<file path="src/rtl/obi_cache_client.sv">
// OBI manager that turns one host GET/PUT/DELETE into KEY/DATA/OPERATION writes, STATUS polling and DATA reads.
// Optional poll timeout: define OBI_CLIENT_TIMEOUT_EN to abort after POLL_LIMIT busy STATUS reads.
module obi_cache_client #(
    parameter int                      ARCHITECTURE = 32,
    parameter int                      KEY_WIDTH    = 16,
    parameter int                      VALUE_WIDTH  = 64,
    parameter logic [ARCHITECTURE-1:0] BASE_ADDR    = '0,
    parameter int                      POLL_LIMIT   = 255
) (
    input  logic                    clk,
    input  logic                    rst_n,
    input  logic                    cmd_valid_i,
    output logic                    cmd_ready_o,
    input  logic [1:0]              cmd_op_i,
    input  logic [KEY_WIDTH-1:0]    cmd_key_i,
    input  logic [VALUE_WIDTH-1:0]  cmd_value_i,
    output logic                    rsp_valid_o,
    input  logic                    rsp_ready_i,
    output logic                    rsp_hit_o,
    output logic [VALUE_WIDTH-1:0]  rsp_value_o,
    output logic                    rsp_err_o,
    output logic                    obi_req_o,
    input  logic                    obi_gnt_i,
    output logic [ARCHITECTURE-1:0] obi_addr_o,
    output logic                    obi_we_o,
    output logic [3:0]              obi_be_o,
    output logic [ARCHITECTURE-1:0] obi_wdata_o,
    input  logic                    obi_rvalid_i,
    input  logic [ARCHITECTURE-1:0] obi_rdata_i,
    input  logic                    obi_err_i
);
    localparam logic [1:0] OP_GET = 2'd1;
    localparam logic [1:0] OP_PUT = 2'd2;

    typedef enum logic [3:0] {
        S_IDLE, S_WR_KEY, S_WR_DLO, S_WR_DHI, S_WR_OP, S_POLL, S_RD_LO, S_RD_HI, S_RESP
    } state_e;

    state_e                  state_q, state_d;
    logic                    rwait_q, rwait_d;
    logic [1:0]              op_q, op_d;
    logic [KEY_WIDTH-1:0]    key_q, key_d;
    logic [VALUE_WIDTH-1:0]  value_q, value_d;
    logic                    hit_q, hit_d, err_q, err_d;
    logic [ARCHITECTURE-1:0] lo_q, lo_d, hi_q, hi_d;
    logic                    req_q, req_d, we_q, we_d;
    logic [ARCHITECTURE-1:0] addr_q, addr_d, wdata_q, wdata_d;
    logic                    ready_q, ready_d, rsp_valid_q, rsp_valid_d;
`ifdef OBI_CLIENT_TIMEOUT_EN
    localparam int CNT_W = ($clog2(POLL_LIMIT + 1) > 8) ? $clog2(POLL_LIMIT + 1) : 8;
    logic [CNT_W-1:0] cnt_q, cnt_d;
`endif

    always_comb begin
        state_d = state_q;
        rwait_d = rwait_q;
        op_d    = op_q;
        key_d   = key_q;
        value_d = value_q;
        hit_d   = hit_q;
        err_d   = err_q;
        lo_d    = lo_q;
        hi_d    = hi_q;
`ifdef OBI_CLIENT_TIMEOUT_EN
        cnt_d   = cnt_q;
`endif
        case (state_q)
            S_IDLE: begin
                if (cmd_valid_i && ready_q) begin
                    op_d    = cmd_op_i;
                    key_d   = cmd_key_i;
                    value_d = cmd_value_i;
                    hit_d   = 1'b0;
                    err_d   = 1'b0;
                    lo_d    = '0;
                    hi_d    = '0;
                    rwait_d = 1'b0;
                    if (cmd_op_i == 2'd0) begin
                        err_d   = 1'b1;
                        state_d = S_RESP;
                    end else begin
                        state_d = S_WR_KEY;
                    end
                end
            end
            S_RESP: if (rsp_ready_i) state_d = S_IDLE;
            default: begin
                // Bus states: request phase until grant, then wait for the response.
                if (!rwait_q) begin
                    if (obi_gnt_i) rwait_d = 1'b1;
                end else if (obi_rvalid_i) begin
                    rwait_d = 1'b0;
                    if (obi_err_i) begin
                        err_d   = 1'b1;
                        hit_d   = 1'b0;
                        lo_d    = '0;
                        hi_d    = '0;
                        state_d = S_RESP;
                    end else begin
                        case (state_q)
                            S_WR_KEY: state_d = (op_q == OP_PUT) ? S_WR_DLO : S_WR_OP;
                            S_WR_DLO: state_d = S_WR_DHI;
                            S_WR_DHI: state_d = S_WR_OP;
                            S_WR_OP: begin
                                state_d = S_POLL;
`ifdef OBI_CLIENT_TIMEOUT_EN
                                cnt_d   = '0;
`endif
                            end
                            S_POLL: begin
                                if (obi_rdata_i[0]) begin
`ifdef OBI_CLIENT_TIMEOUT_EN
                                    if (int'(cnt_q) >= POLL_LIMIT - 1) begin
                                        err_d   = 1'b1;
                                        hit_d   = 1'b0;
                                        state_d = S_RESP;
                                    end else begin
                                        cnt_d = cnt_q + 1'b1;
                                    end
`endif
                                end else begin
                                    hit_d   = obi_rdata_i[1];
                                    state_d = (op_q == OP_GET && obi_rdata_i[1]) ? S_RD_LO : S_RESP;
                                end
                            end
                            S_RD_LO: begin
                                lo_d    = obi_rdata_i;
                                state_d = S_RD_HI;
                            end
                            S_RD_HI: begin
                                hi_d    = obi_rdata_i;
                                state_d = S_RESP;
                            end
                            default: state_d = S_IDLE;
                        endcase
                    end
                end
            end
        endcase

        // Bus outputs follow the next state, so they hold steady for as long as the state does.
        req_d   = 1'b0;
        we_d    = 1'b0;
        addr_d  = '0;
        wdata_d = '0;
        case (state_d)
            S_WR_KEY: begin
                req_d = 1'b1; we_d = 1'b1; addr_d = BASE_ADDR + ARCHITECTURE'(4);
                wdata_d = ARCHITECTURE'(key_d);
            end
            S_WR_DLO: begin
                req_d = 1'b1; we_d = 1'b1; addr_d = BASE_ADDR + ARCHITECTURE'(8);
                wdata_d = value_d[ARCHITECTURE-1:0];
            end
            S_WR_DHI: begin
                req_d = 1'b1; we_d = 1'b1; addr_d = BASE_ADDR + ARCHITECTURE'(12);
                wdata_d = value_d[VALUE_WIDTH-1:ARCHITECTURE];
            end
            S_WR_OP: begin
                req_d = 1'b1; we_d = 1'b1; addr_d = BASE_ADDR;
                wdata_d = ARCHITECTURE'(op_d);
            end
            S_POLL:  begin req_d = 1'b1; addr_d = BASE_ADDR + ARCHITECTURE'(16); end
            S_RD_LO: begin req_d = 1'b1; addr_d = BASE_ADDR + ARCHITECTURE'(8); end
            S_RD_HI: begin req_d = 1'b1; addr_d = BASE_ADDR + ARCHITECTURE'(12); end
            default: ;
        endcase
        req_d       = req_d && !rwait_d;
        ready_d     = (state_d == S_IDLE);
        rsp_valid_d = (state_d == S_RESP);
    end

    always_ff @(posedge clk or negedge rst_n) begin
        if (!rst_n) begin
            state_q     <= S_IDLE;
            rwait_q     <= 1'b0;
            op_q        <= '0;
            key_q       <= '0;
            value_q     <= '0;
            hit_q       <= 1'b0;
            err_q       <= 1'b0;
            lo_q        <= '0;
            hi_q        <= '0;
            req_q       <= 1'b0;
            we_q        <= 1'b0;
            addr_q      <= '0;
            wdata_q     <= '0;
            ready_q     <= 1'b1;
            rsp_valid_q <= 1'b0;
`ifdef OBI_CLIENT_TIMEOUT_EN
            cnt_q       <= '0;
`endif
        end else begin
            state_q     <= state_d;
            rwait_q     <= rwait_d;
            op_q        <= op_d;
            key_q       <= key_d;
            value_q     <= value_d;
            hit_q       <= hit_d;
            err_q       <= err_d;
            lo_q        <= lo_d;
            hi_q        <= hi_d;
            req_q       <= req_d;
            we_q        <= we_d;
            addr_q      <= addr_d;
            wdata_q     <= wdata_d;
            ready_q     <= ready_d;
            rsp_valid_q <= rsp_valid_d;
`ifdef OBI_CLIENT_TIMEOUT_EN
            cnt_q       <= cnt_d;
`endif
        end
    end

    assign cmd_ready_o = ready_q;
    assign rsp_valid_o = rsp_valid_q;
    assign rsp_hit_o   = hit_q;
    assign rsp_err_o   = err_q;
    assign rsp_value_o = {hi_q, lo_q};
    assign obi_req_o   = req_q;
    assign obi_addr_o  = addr_q;
    assign obi_we_o    = we_q;
    assign obi_be_o    = 4'hF;
    assign obi_wdata_o = wdata_q;
endmodule

</file>
<file path="config.mk">
export PLATFORM = ihp-sg13g2
export DESIGN_NAME = obi_cache_client
export DESIGN_NICKNAME = d
export VERILOG_FILES = /design/src/rtl/obi_cache_client.sv
export SDC_FILE = /design/constraint.sdc
export NUM_CORES = 1
export LEC_CHECK = 0
export ABC_AREA = 1
export BUFFER_PORTS_ARGS = -buffer_cell sg13g2_buf_2
export CORE_MARGIN = 35
export CORE_UTILIZATION = 29
export DETAILED_ROUTE_END_ITERATION = 6
export HOLD_SLACK_MARGIN = 0.08
export PLACE_DENSITY = 0.56
export SYNTH_ARGS = -nofsm -noshare
export SYNTH_HDL_FRONTEND = slang
export SYNTH_SLANG_ARGS = --single-unit
</file>
<file path="constraint.sdc">
create_clock -name clk -period 3 [get_ports clk]
set_input_delay 0.6 -clock clk [delete_from_list [all_inputs] [get_ports clk]]
set_output_delay 0.6 -clock clk [all_outputs]
set_load 0.05 [all_outputs]
</file>
==> summary.md, run 1 <==
| Metric | Value |
|---|---|
| WHS Path Cells | `2` |
| Worst Setup Slack post-DPL | `688 ps` |
| Layout cell share with drive strength beyond 1 | `29.0%` |
| Slew Viols, Final | `0` |
| GPL Wtd Cong | `0.578` |
| RSZ-0062 raised after global routing | `no` |
| Slew margin rel. | `77.1%` |
| Number of antenna violations at the first check in global routing | `0` |
| Post-route setup TNS | `0 ps` |
| Synth cell types | `26` |
| TritonCTS clock tree | `built` |
| CP max FO | `7` |
| Ports | `259` |
| CTS Hold Buffers Added | `0` |
| Clock slew at reported path FFs | `30 ps` |
| End point of the worst hold path | `hi_q[19]` |
| Synthesized area per cell | `19.5 µm²` |
| Worst Reg2Reg Path Length in Cells | `12` |
| Leakage | `2100 nW` |
| Tot GR Track Use | `5.57%` |
| Post-Syn Instances | `760` |
| PD cells | `561 nW/µm²` |
| Max-fanout violation count | `1` |
| Antenna cells | `0` |
| Post-synthesis compound-gate area fraction | `6.47%` |
| Initial DRC Count | `226` |
| Final setup violation count | `0` |
| H-tree depth | `5` |
| Synth warn | `1` |
| Vias/cell | `5.54` |
| Final Net Count | `1,207` |
| Clock latency on the worst-skew pair | `370 ps` |
| Clock skew | `5.87 ps` |
| Crit path launch type | `flip-flop` |
| Routed WL per cell | `34.7 µm` |
| Hold Crit Start | `hi_q[19]` |
| Multiplexer share of the synthesized area | `8.48%` |
| Worst slew pin tran | `573 ps` |
| Post-CTS Setup Bufs | `0` |
| Period Utilization, post-route | `66.9%` |
| DP Area | `17,100 µm²` |
| Syn Std Cell Area | `14,800 µm²` |
| Most frequent CP cell | `buf_1` |
| Well-Tap Cells | `0` |
| Resize count post-CTS | `0` |
| Residual DRC count | `0` |
| Seq/Total Area, Yosys | `63.5%` |
| Crit path largest cell delay | `240 ps` |
| Area share of xor/xnor cells in the synthesized design | `0%` |
| Final HPWL DP | `30,300 µm` |
| Combinational family with the most area after synthesis | `simple AND/OR/NAND/NOR gates` |
| Final worst setup slack | `992 ps` |
| Synth-to-layout area growth | `25.4%` |
| FF-to-FF Start | `state_q[0]` |
| RR Endpoint | `obi_wdata_o[13]` |
| Finished Core Util | `36.9%` |
| Crit path DAT | `2260 ps` |
| Ys flop type | `dfrbpq_1` |
| CTS root buf | `buf_8` |
| CTS max path bufs | `3` |
| Commonest non-fill, non-tap cell in the layout | `buf_2` |
| R2R Setup Slk | `990 ps` |
| Run status | `complete, but fails checks` |
| Maximum VDD drop | `4.64 mV` |
| First-pass GRT wire length | `54,200 µm` |
| Core Box Area | `50,300 µm²` |
| Final hold violations | `0` |
| Max cap viols | `0` |
| Type of the worst setup path | `reg2reg` |
| Die width | `296 µm` |
| Failing checks | `max-fanout violations` |
| Initial core utilization | `29.4%` |
| IO Port Bufs | `225` |
| WL final | `37,600 µm` |
| Site Rows | `59` |
| Crit. End Element | `flip-flop` |
| Largest net degree at the start of global routing | `17` |
| Fmax | `0.498 GHz` |
| Die Area | `87,600 µm²` |
| Hold Crit Class | `reg2reg` |
| Tot Pwr | `10.4 mW` |
| CP Cell Sequence | `nor2_2 > nand2_2 > nor2_2 > buf_1 > buf_1 > buf_1 > buf_1 > buf_1 > mux2_2 > nand2_2 > and2_1 > nand2_2` |
| Simple-Gate Fraction of Synth Area | `15.4%` |
| Final instance area | `18,600 µm²` |
| Grt total ovfl | `0` |
| Die height | `296 µm` |
| #FFs+latches synth | `192` |
| Vias in the first global route | `6,805` |
| Via count | `6,010` |
| TritonCTS Buffers | `49` |
| Final min period | `2010 ps` |
| Post-route ant nets | `0` |
| Commonest non-fill, non-tap cells in the layout | `buf_2, nand2_1, dfrbpq_1, o21ai_1, buf_1` |
| DRT Pass-1 Iters | `4` |
| Critical path data required time | `3250 ps` |
| Sink Count | `192` |
| CP max-delay cell | `dfrbpq_1` |
## worst max-delay path: cells and delay by family, from the launching register on
kind,cells,cell delay [ps]
buffers and inverters,5,980
DFF,1,240
muxes,1,230
and+or+nand+nor,6,450
## logic make-up (layout without fill, tap and decap cells)
family                 Yosys count  in the layout
AOI/OAI and AO/OA              104            104
buffers and inverters          103            396
DFF                            192            192
muxes                           69             69
other                            2             33
and+or+nand+nor                290            290
## stage by stage
step | instances | hold WS, ps
2_1_floorplan | 791 | 287
3_3_place_gp | 1035 | 274
3_5_place_dp | 1035 | 280
4_1_cts | 1084 | 291
5_1_grt | 1084 | 300
6_report | 1084 | 287
## flip-flops by register name, indices dropped and copies added, names as in the netlist
name / cells
value_q: 64
rsp_err_o: 1
hi_q: 32
state_q: 4
obi_we_o: 1
rsp_hit_o: 1
key_q: 16
op_q: 2
rwait_q: 1
obi_addr_o: 3
cmd_ready_o: 1
obi_wdata_o: 32
rsp_valid_o: 1
lo_q: 32
obi_req_o: 1
## synth_stat cells, drive strengths merged, types with 6 or more instances
library cell,number,share of area [%]
nand2,219,11
dfrbpq,192,64
o21ai,81,5.0
buf,70,4.7
mux2,69,8.5
inv,33,1.3
nor2,23,1.3
a21oi,22,1.4
nor3,19,1.2
nand2b,15,0.92
nand3,7,0.43
and2,6,0.37
## layout make-up
cell class | instances | area, µm²
Clock buffer | 49 | 1500
Tie cell | 33 | 240
Inverter | 33 | 194
Fill cell | 3186 | 31800
Timing Repair Buffer | 314 | 2720
Sequential cell | 192 | 9410
Multi-Input combinational cell | 463 | 4500
## how the worst max path moves through the flow
stage	to	start	slack [ps]	depth (start not counted)
after detailed placement	obi_wdata_o[11]	cmd_valid_i	690	12
after CTS	obi_wdata_o[11]	state_q[0]	980	12
after floorplan	obi_wdata_o[11]	obi_rvalid_i	1380	13
final	obi_wdata_o[13]	state_q[0]	990	12
after global placement	obi_wdata_o[11]	cmd_valid_i	710	12
after global routing	obi_wdata_o[6]	state_q[0]	810	12
## per-layer routing
layer | global-route usage, % | vias to the layer above | routed length (µm)
Metal2 | 11.9 | 2785 | 18100
Metal3 | 10.4 | 18 | 19400
Metal1 | - | 3207 | -
Metal5 | 0 | - | 0
Metal4 | 0 | 0 | 90
## report_power, final
part | internal (mW) | switching [mW]
Clock | 1.58 | 0.817
Sequential | 4.88 | 0.237
Combinational | 0.983 | 1.92
No activity file was read; power rests on OpenSTA's default activity.
==> run 2, diff against run 1 <==
--- a/config.mk
+++ b/config.mk
@@ -5,13 +5,13 @@
 export SDC_FILE = /design/constraint.sdc
 export NUM_CORES = 1
 export LEC_CHECK = 0
-export ABC_AREA = 1
+export ABC_AREA = 0
 export BUFFER_PORTS_ARGS = -buffer_cell sg13g2_buf_2
 export CORE_MARGIN = 35
 export CORE_UTILIZATION = 29
 export DETAILED_ROUTE_END_ITERATION = 6
 export HOLD_SLACK_MARGIN = 0.08
-export PLACE_DENSITY = 0.56
+export PLACE_DENSITY = 0.58
 export SYNTH_ARGS = -nofsm -noshare
 export SYNTH_HDL_FRONTEND = slang
 export SYNTH_SLANG_ARGS = --single-unit
==> constraint.sdc (replaced) <==
create_clock -name clk -period 1.78 [get_ports clk]
set_input_delay 0.356 -clock clk [delete_from_list [all_inputs] [get_ports clk]]
set_output_delay 0.356 -clock clk [all_outputs]
set_load 0.05 [all_outputs]
==> run 2 against run 1 <==
  * The flow still finishes with violations (max-fanout violations)
  * Clock skew grew 1.9 ps
  * Die area down 0.41%
  * Cell count down 6.6%
  * Maximum frequency up 22%
  * Via count shrank 3.7%
  * Synthesized cell count fell by 11%
  * Cell area increased by 0.44%
  * Sequential power grew 53%
==> summary.md, run 2 <==
| Metric | Value |
|---|---|
| Clock latency on the worst-skew pair | `370 ps` |
| RR Endpoint | `obi_wdata_o[14]` |
| Worst setup path endpoint | `obi_wdata_o[14]` |
| Top delay family on crit path | `simple AND/OR/NAND/NOR gates` |
| Wl on Metal2 | `19,300 µm` |
| FF-to-FF Start | `state_q[2]` |
| Synth cell types | `32` |
| CP max FO | `8` |
| Final HPWL DP | `31,600 µm` |
| Metal4 wire len | `255 µm` |
| Commonest non-fill, non-tap cells in the layout | `buf_2, dfrbpq_1, mux2_1, a22oi_1, buf_1` |
| Seq/Total Area, Yosys | `63.9%` |
| Worst Setup Slack post-DPL | `52.1 ps` |
| Final Net Count | `1,135` |
| RSZ-0062 raised after global routing | `no` |
| Worst slew pin tran | `254 ps` |
| Via count | `5,789` |
| Run status | `complete, but fails checks` |
| Syn Std Cell Area | `14,700 µm²` |
| TritonCTS Buffers | `49` |
| Setup crit start | `state_q[2]` |
| Initial core utilization | `29.8%` |
| Hold Crit Class | `in2reg` |
| Max reg flops | `64` |
| Final hold violations | `0` |
| H-tree depth | `5` |
| Site Rows | `58` |
| Grt total ovfl | `0` |
| Final setup violation count | `0` |
| Max cap viols | `0` |
| WL final | `38,800 µm` |
| Maximum VDD drop | `6.32 mV` |
| PD cells | `846 nW/µm²` |
| TritonCTS clock tree | `built` |
| Residual DRC count | `0` |
| Routed WL per cell | `38.4 µm` |
| Vias/cell | `5.72` |
| Crit path largest cell delay | `250 ps` |
| Ys flop type | `dfrbpq_1` |
| Synth top area cells | `dfrbpq_1, mux2_1, a22oi_1, nor2_1, inv_1` |
| Type of the worst setup path | `reg2reg` |
| Synth area leader | `dfrbpq_1` |
| Max-fanout violation count | `1` |
| Period Utilization, post-route | `92.5%` |
| Initial DRC Count | `207` |
| Fmax | `0.608 GHz` |
| Crit path DAT | `1890 ps` |
| Critical path data required time | `2020 ps` |
| Layout cell share with drive strength beyond 1 | `31.2%` |
| Well-Tap Cells | `0` |
| Leakage | `2050 nW` |
| R2R Setup Slk | `130 ps` |
| Final worst setup slack | `134 ps` |
| Largest net degree at the start of global routing | `17` |
| Synth-to-layout area growth | `26.6%` |
| Failing checks | `max-fanout violations` |
| Slew margin rel. | `89.9%` |
| IO Port Bufs | `225` |
| GPL Wtd Cong | `0.597` |
| Commonest non-fill, non-tap cell in the layout | `buf_2` |
| DRT Pass-1 Iters | `4` |
| Slew Viols, Final | `0` |
| Post-Syn Instances | `674` |
| Number of antenna violations at the first check in global routing | `0` |
| Tot GR Track Use | `5.70%` |
| Antenna cells | `0` |
| Crit path buf inv count | `3` |
| Most frequent CP cell | `mux2_1` |
| Core Box Area | `49,400 µm²` |
| Crit path launch type | `flip-flop` |
| Metal3 WL | `19,300 µm` |
| Clock skew | `7.77 ps` |
| Ports | `259` |
| Fillers | `3,055` |
| Tot Pwr | `15.8 mW` |
| Clock slew at reported path FFs | `30 ps` |
| Post-route setup TNS | `0 ps` |
| Crit. End Element | `flip-flop` |
| Count leader, synth | `dfrbpq_1` |
| Die height | `295 µm` |
| Post-route ant nets | `0` |
| Post-synth top cells | `dfrbpq_1, mux2_1, a22oi_1` |
| Top sig layer | `Metal4` |
| CTS Hold Buffers Added | `0` |
| Largest Register | `value_q` |
| CTS max path bufs | `3` |
| Die Area | `87,200 µm²` |
| Synthesized area per cell | `21.8 µm²` |
| #FFs+latches synth | `192` |
| First-pass GRT wire length | `55,000 µm` |
| CP max-delay cell | `or3_2` |
| CTS root buf | `buf_8` |
| CP Cell Sequence | `or3_2 > nor3_2 > buf_4 > buf_8 > buf_2 > mux2_1 > mux2_1 > a22oi_1 > nor2_1` |
| Final min period | `1650 ps` |
| Sink Count | `192` |
| Area fraction of the dominant cell type after synthesis | `63.9%` |
| Worst Reg2Reg Path Length in Cells | `9` |
| Vias in the first global route | `6,486` |
| Synth warn | `1` |
| Die width | `295 µm` |
| Critical Path Stages | `9` |
[run 2: where the power goes]
part | switching [mW] | internal, mW | total [mW]
logic | 2.19 | 1.74 | 3.93
clock network | 1.36 | 2.67 | 4.03
registers | 0.237 | 7.57 | 7.81
[run 2: repair_timing]
| action | 4_1_cts | 5_1_grt |
|---|---|---|
| hold endpoints to repair | 0 | 0 |
| resized for setup | 0 | 2 |
| setup buffers | 0 | 2 |
| setup endpoints to repair | 0 | 24 |
[run 2: worst min path at each step]
| stage | cells past startpoint | slack (ps) | end | start |
|---|---|---|---|---|
| after global routing | 3 | 140 | hi_q[8] | obi_rdata_i[8] |
| final | 3 | 170 | hi_q[5] | obi_rdata_i[5] |
| after detailed placement | 2 | 280 | rsp_err_o | rsp_err_o |
| after CTS | 2 | 150 | value_q[32] | cmd_value_i[32] |
| after global placement | 2 | 280 | rsp_err_o | rsp_err_o |
| after floorplan | 2 | 290 | rwait_q | rwait_q |
[run 2: worst min-delay path, delay by kind of cell]
kind / cells / cell delay, ps
AO/OA/AOI/OAI: 1 / 60
buffers and inverters: 2 / 90
[run 2: cell type report]
type                       instances  area [µm²]  share of cell area (%)
multi-input combinational        329        4010                    21.5
timing repair buffer             338        3090                    16.6
tie                               33         240                    1.29
clock buffer                      49        1500                    8.07
inverter                          71         388                    2.08
sequential                       192        9410                    50.5
[run 2: kinds of logic after synthesis]
group | Yosys count | synth area share [%]
AO/OA/AOI/OAI | 103 | 7.49
XOR/XNOR | 2 | 0.197
buffers and inverters | 151 | 8.81
flip-flops | 192 | 63.9
multiplexers | 99 | 12.2
other | 2 | 0.0986
AND/OR/NAND/NOR | 125 | 7.30
[run 2: per-layer routing]
| layer | up-vias | track usage, % |
|---|---|---|
| Metal1 | 3065 | - |
| Metal2 | 2695 | 12.8 |
| Metal3 | 29 | 10.2 |
| Metal4 | 0 | 0 |
| Metal5 | - | 0 |
[run 2: stage by stage]
stage                     utilization, %  instance area, µm²  hold slack (ps)  instances
after CTS                           37.7               18600              150       1010
after global routing                37.8               18600              136       1012
after global placement              34.7               17100              279        961
after detailed placement            34.7               17100              284        961
final                               37.8               18600              172       1012
after floorplan                        -               14900              291        705
==> run 3, diff against run 2 <==
==> constraint.sdc (replaced) <==
create_clock -name clk -period 1.4 [get_ports clk]
set_input_delay 0.28 -clock clk [delete_from_list [all_inputs] [get_ports clk]]
set_output_delay 0.28 -clock clk [all_outputs]
set_load 0.05 [all_outputs]
==> run 3 against run 2 <==
  * The run still ends with max-fanout violations unresolved
  * Combinational power is 65% higher
  * Sequential share of layout area is 4.3 points lower
  * Die area stayed put
  * Cell count is 7.6% higher
  * Critical path depth is 1 higher
  * Via count is 4.4% higher
  * Wire length is 2.8% higher
  * Sequential power is 27% higher
==> summary.md, run 3 (synthesis gave the netlist of run 2 again) <==
| Metric | Value |
|---|---|
| Core Box Area | `49,400 µm²` |
| Max reg flops | `64` |
| IO Port Bufs | `225` |
| Run status | `complete, but fails checks` |
| Crit path launch type | `flip-flop` |
| Post-route setup TNS | `0 ps` |
| End point of the worst hold path | `hi_q[29]` |
| Area of the multi-input gates | `4220 µm²` |
| TritonCTS clock tree | `built` |
| WHS Path Cells | `3` |
| Sequential cell area | `9410 µm²` |
| Die Area | `87,200 µm²` |
| Type of the worst setup path | `reg2reg` |
| Layout cell share with drive strength beyond 1 | `37.5%` |
| Number of antenna violations at the first check in global routing | `0` |
| Commonest non-fill, non-tap cells in the layout | `buf_2, dfrbpq_1, mux2_1, buf_1, a22oi_1` |
| Final instance area | `20,400 µm²` |
| Final hold violations | `0` |
| Hold Crit Start | `obi_rdata_i[29]` |
| DRT Pass-1 Iters | `4` |
| Worst Reg2Reg Path Length in Cells | `10` |
| Layout Cells excl Fill | `1,089` |
| WL final | `39,900 µm` |
| Crit path DAT | `1640 ps` |
| Setup crit start | `state_q[0]` |
| Maximum VDD drop | `16.0 mV` |
| Sink Count | `192` |
| Crit. End Element | `flip-flop` |
| Largest net degree at the start of global routing | `17` |
| Commonest non-fill, non-tap cell in the layout | `buf_2` |
| Initial DRC Count | `216` |
| Hold Crit Class | `in2reg` |
| Synth-to-layout area growth | `38.4%` |
| Fmax | `0.722 GHz` |
| Critical path data required time | `1650 ps` |
| Antenna cells | `0` |
| CTS max path bufs | `3` |
| RR Endpoint | `obi_wdata_o[14]` |
| Worst slew pin tran | `243 ps` |
| TritonCTS Buffers | `49` |
| R2R Setup Slk | `10 ps` |
| Ports | `259` |
| Die width | `295 µm` |
| Post-route ant nets | `0` |
| Period Utilization, post-route | `99.0%` |
| Fillers | `2,939` |
| Clock skew | `8.41 ps` |
| CP max FO | `8` |
| Max cap viols | `0` |
| Vias/cell | `5.55` |
| Clock slew at reported path FFs | `30 ps` |
| First-pass GRT wire length | `56,700 µm` |
| Final setup violation count | `0` |
| CTS root buf | `buf_8` |
| DP Area | `18,000 µm²` |
| Die height | `295 µm` |
| Via count | `6,042` |
| Final Net Count | `1,212` |
| Initial core utilization | `29.8%` |
| Failing checks | `max-fanout violations` |
| PD cells | `1060 nW/µm²` |
| Clock latency on the worst-skew pair | `370 ps` |
| Tot GR Track Use | `5.86%` |
| Grt total ovfl | `0` |
| Slew Viols, Final | `0` |
| RSZ-0062 raised after global routing | `yes` |
| Largest Register | `value_q` |
| Final HPWL DP | `32,100 µm` |
| Site Rows | `58` |
| Leakage | `1980 nW` |
| GPL Wtd Cong | `0.598` |
| Dpl cells | `1,010` |
| Max-fanout violation count | `1` |
| Well-Tap Cells | `0` |
| Residual DRC count | `0` |
| Final min period | `1390 ps` |
| Routed WL per cell | `36.7 µm` |
| Vias in the first global route | `6,758` |
| Hold_ws | `97.4 ps` |
| H-tree depth | `5` |
| FF-to-FF Start | `state_q[0]` |
| Slew margin rel. | `90.3%` |
-- run 3: changes by cell type in the layout (fill, tap and decap cells not counted), sizes merged --
cell / delta
dlygate4sd3: +13
buf: +64
-- run 3: report_power, final --
group	total [mW]	switching [mW]	internal [mW]
Combinational	6.47	3.17	3.30
Clock	5.12	1.73	3.39
Sequential	9.94	0.298	9.64
-- run 3: stage by stage --
stage | power [mW] | util, % | setup slack, ps
global route | 22.5 | 41.3 | -73.6
CTS | 21.1 | 40.0 | -2.23
global placement | 15.8 | 36.4 | -241
detailed placement | 15.8 | 36.4 | -253
finish | 21.5 | 41.3 | 14.4
floorplan | 13.6 | - | 6.36
-- run 3: final cells by class --
type	count	share of cell area [%]
inverters	71	1.92
tie cells	33	1.18
repair buffers	415	22.6
clock buffers	49	7.38
multi-input cells	329	20.7
flip-flops and latches	192	46.2
-- run 3: timing repair --
item	CTS	global route
gates resized for setup	12	68
pin swaps	5	35
setup buffers	3	15
endpoints found under the hold margin	11	2
setup endpoints to repair	34	99
hold buffers	11	2
-- run 3: worst max-delay path by stage --
| stage | endpoint | slack (ps) |
|---|---|---|
| after floorplan | obi_wdata_o[15] | 6 |
| after global routing | obi_wdata_o[14] | -70 |
| after detailed placement | obi_wdata_o[26] | -250 |
| final | obi_wdata_o[14] | 10 |
| after global placement | obi_wdata_o[6] | -240 |
| after CTS | obi_wdata_o[18] | -2 |
-- run 3: critical path: stages (launching register included) --
cell and delay [ps]:
dfrbpq_2 190, or3_1 180, nor3_2 110, buf_2 130, buf_16 100, buf_16 80, buf_8 70, mux2_1 170
mux2_1 120, a22oi_1 80, nor2_1 50
-- run 3: routing by layer --
| metal | wire (µm) | track usage [%] | part of all wire, % |
|---|---|---|---|
| Metal5 | 23 | 0 | 0.058 |
| Metal4 | 372 | 0 | 0.93 |
| Metal3 | 19400 | 10.5 | 48 |
| Metal2 | 20200 | 13.2 | 51 |
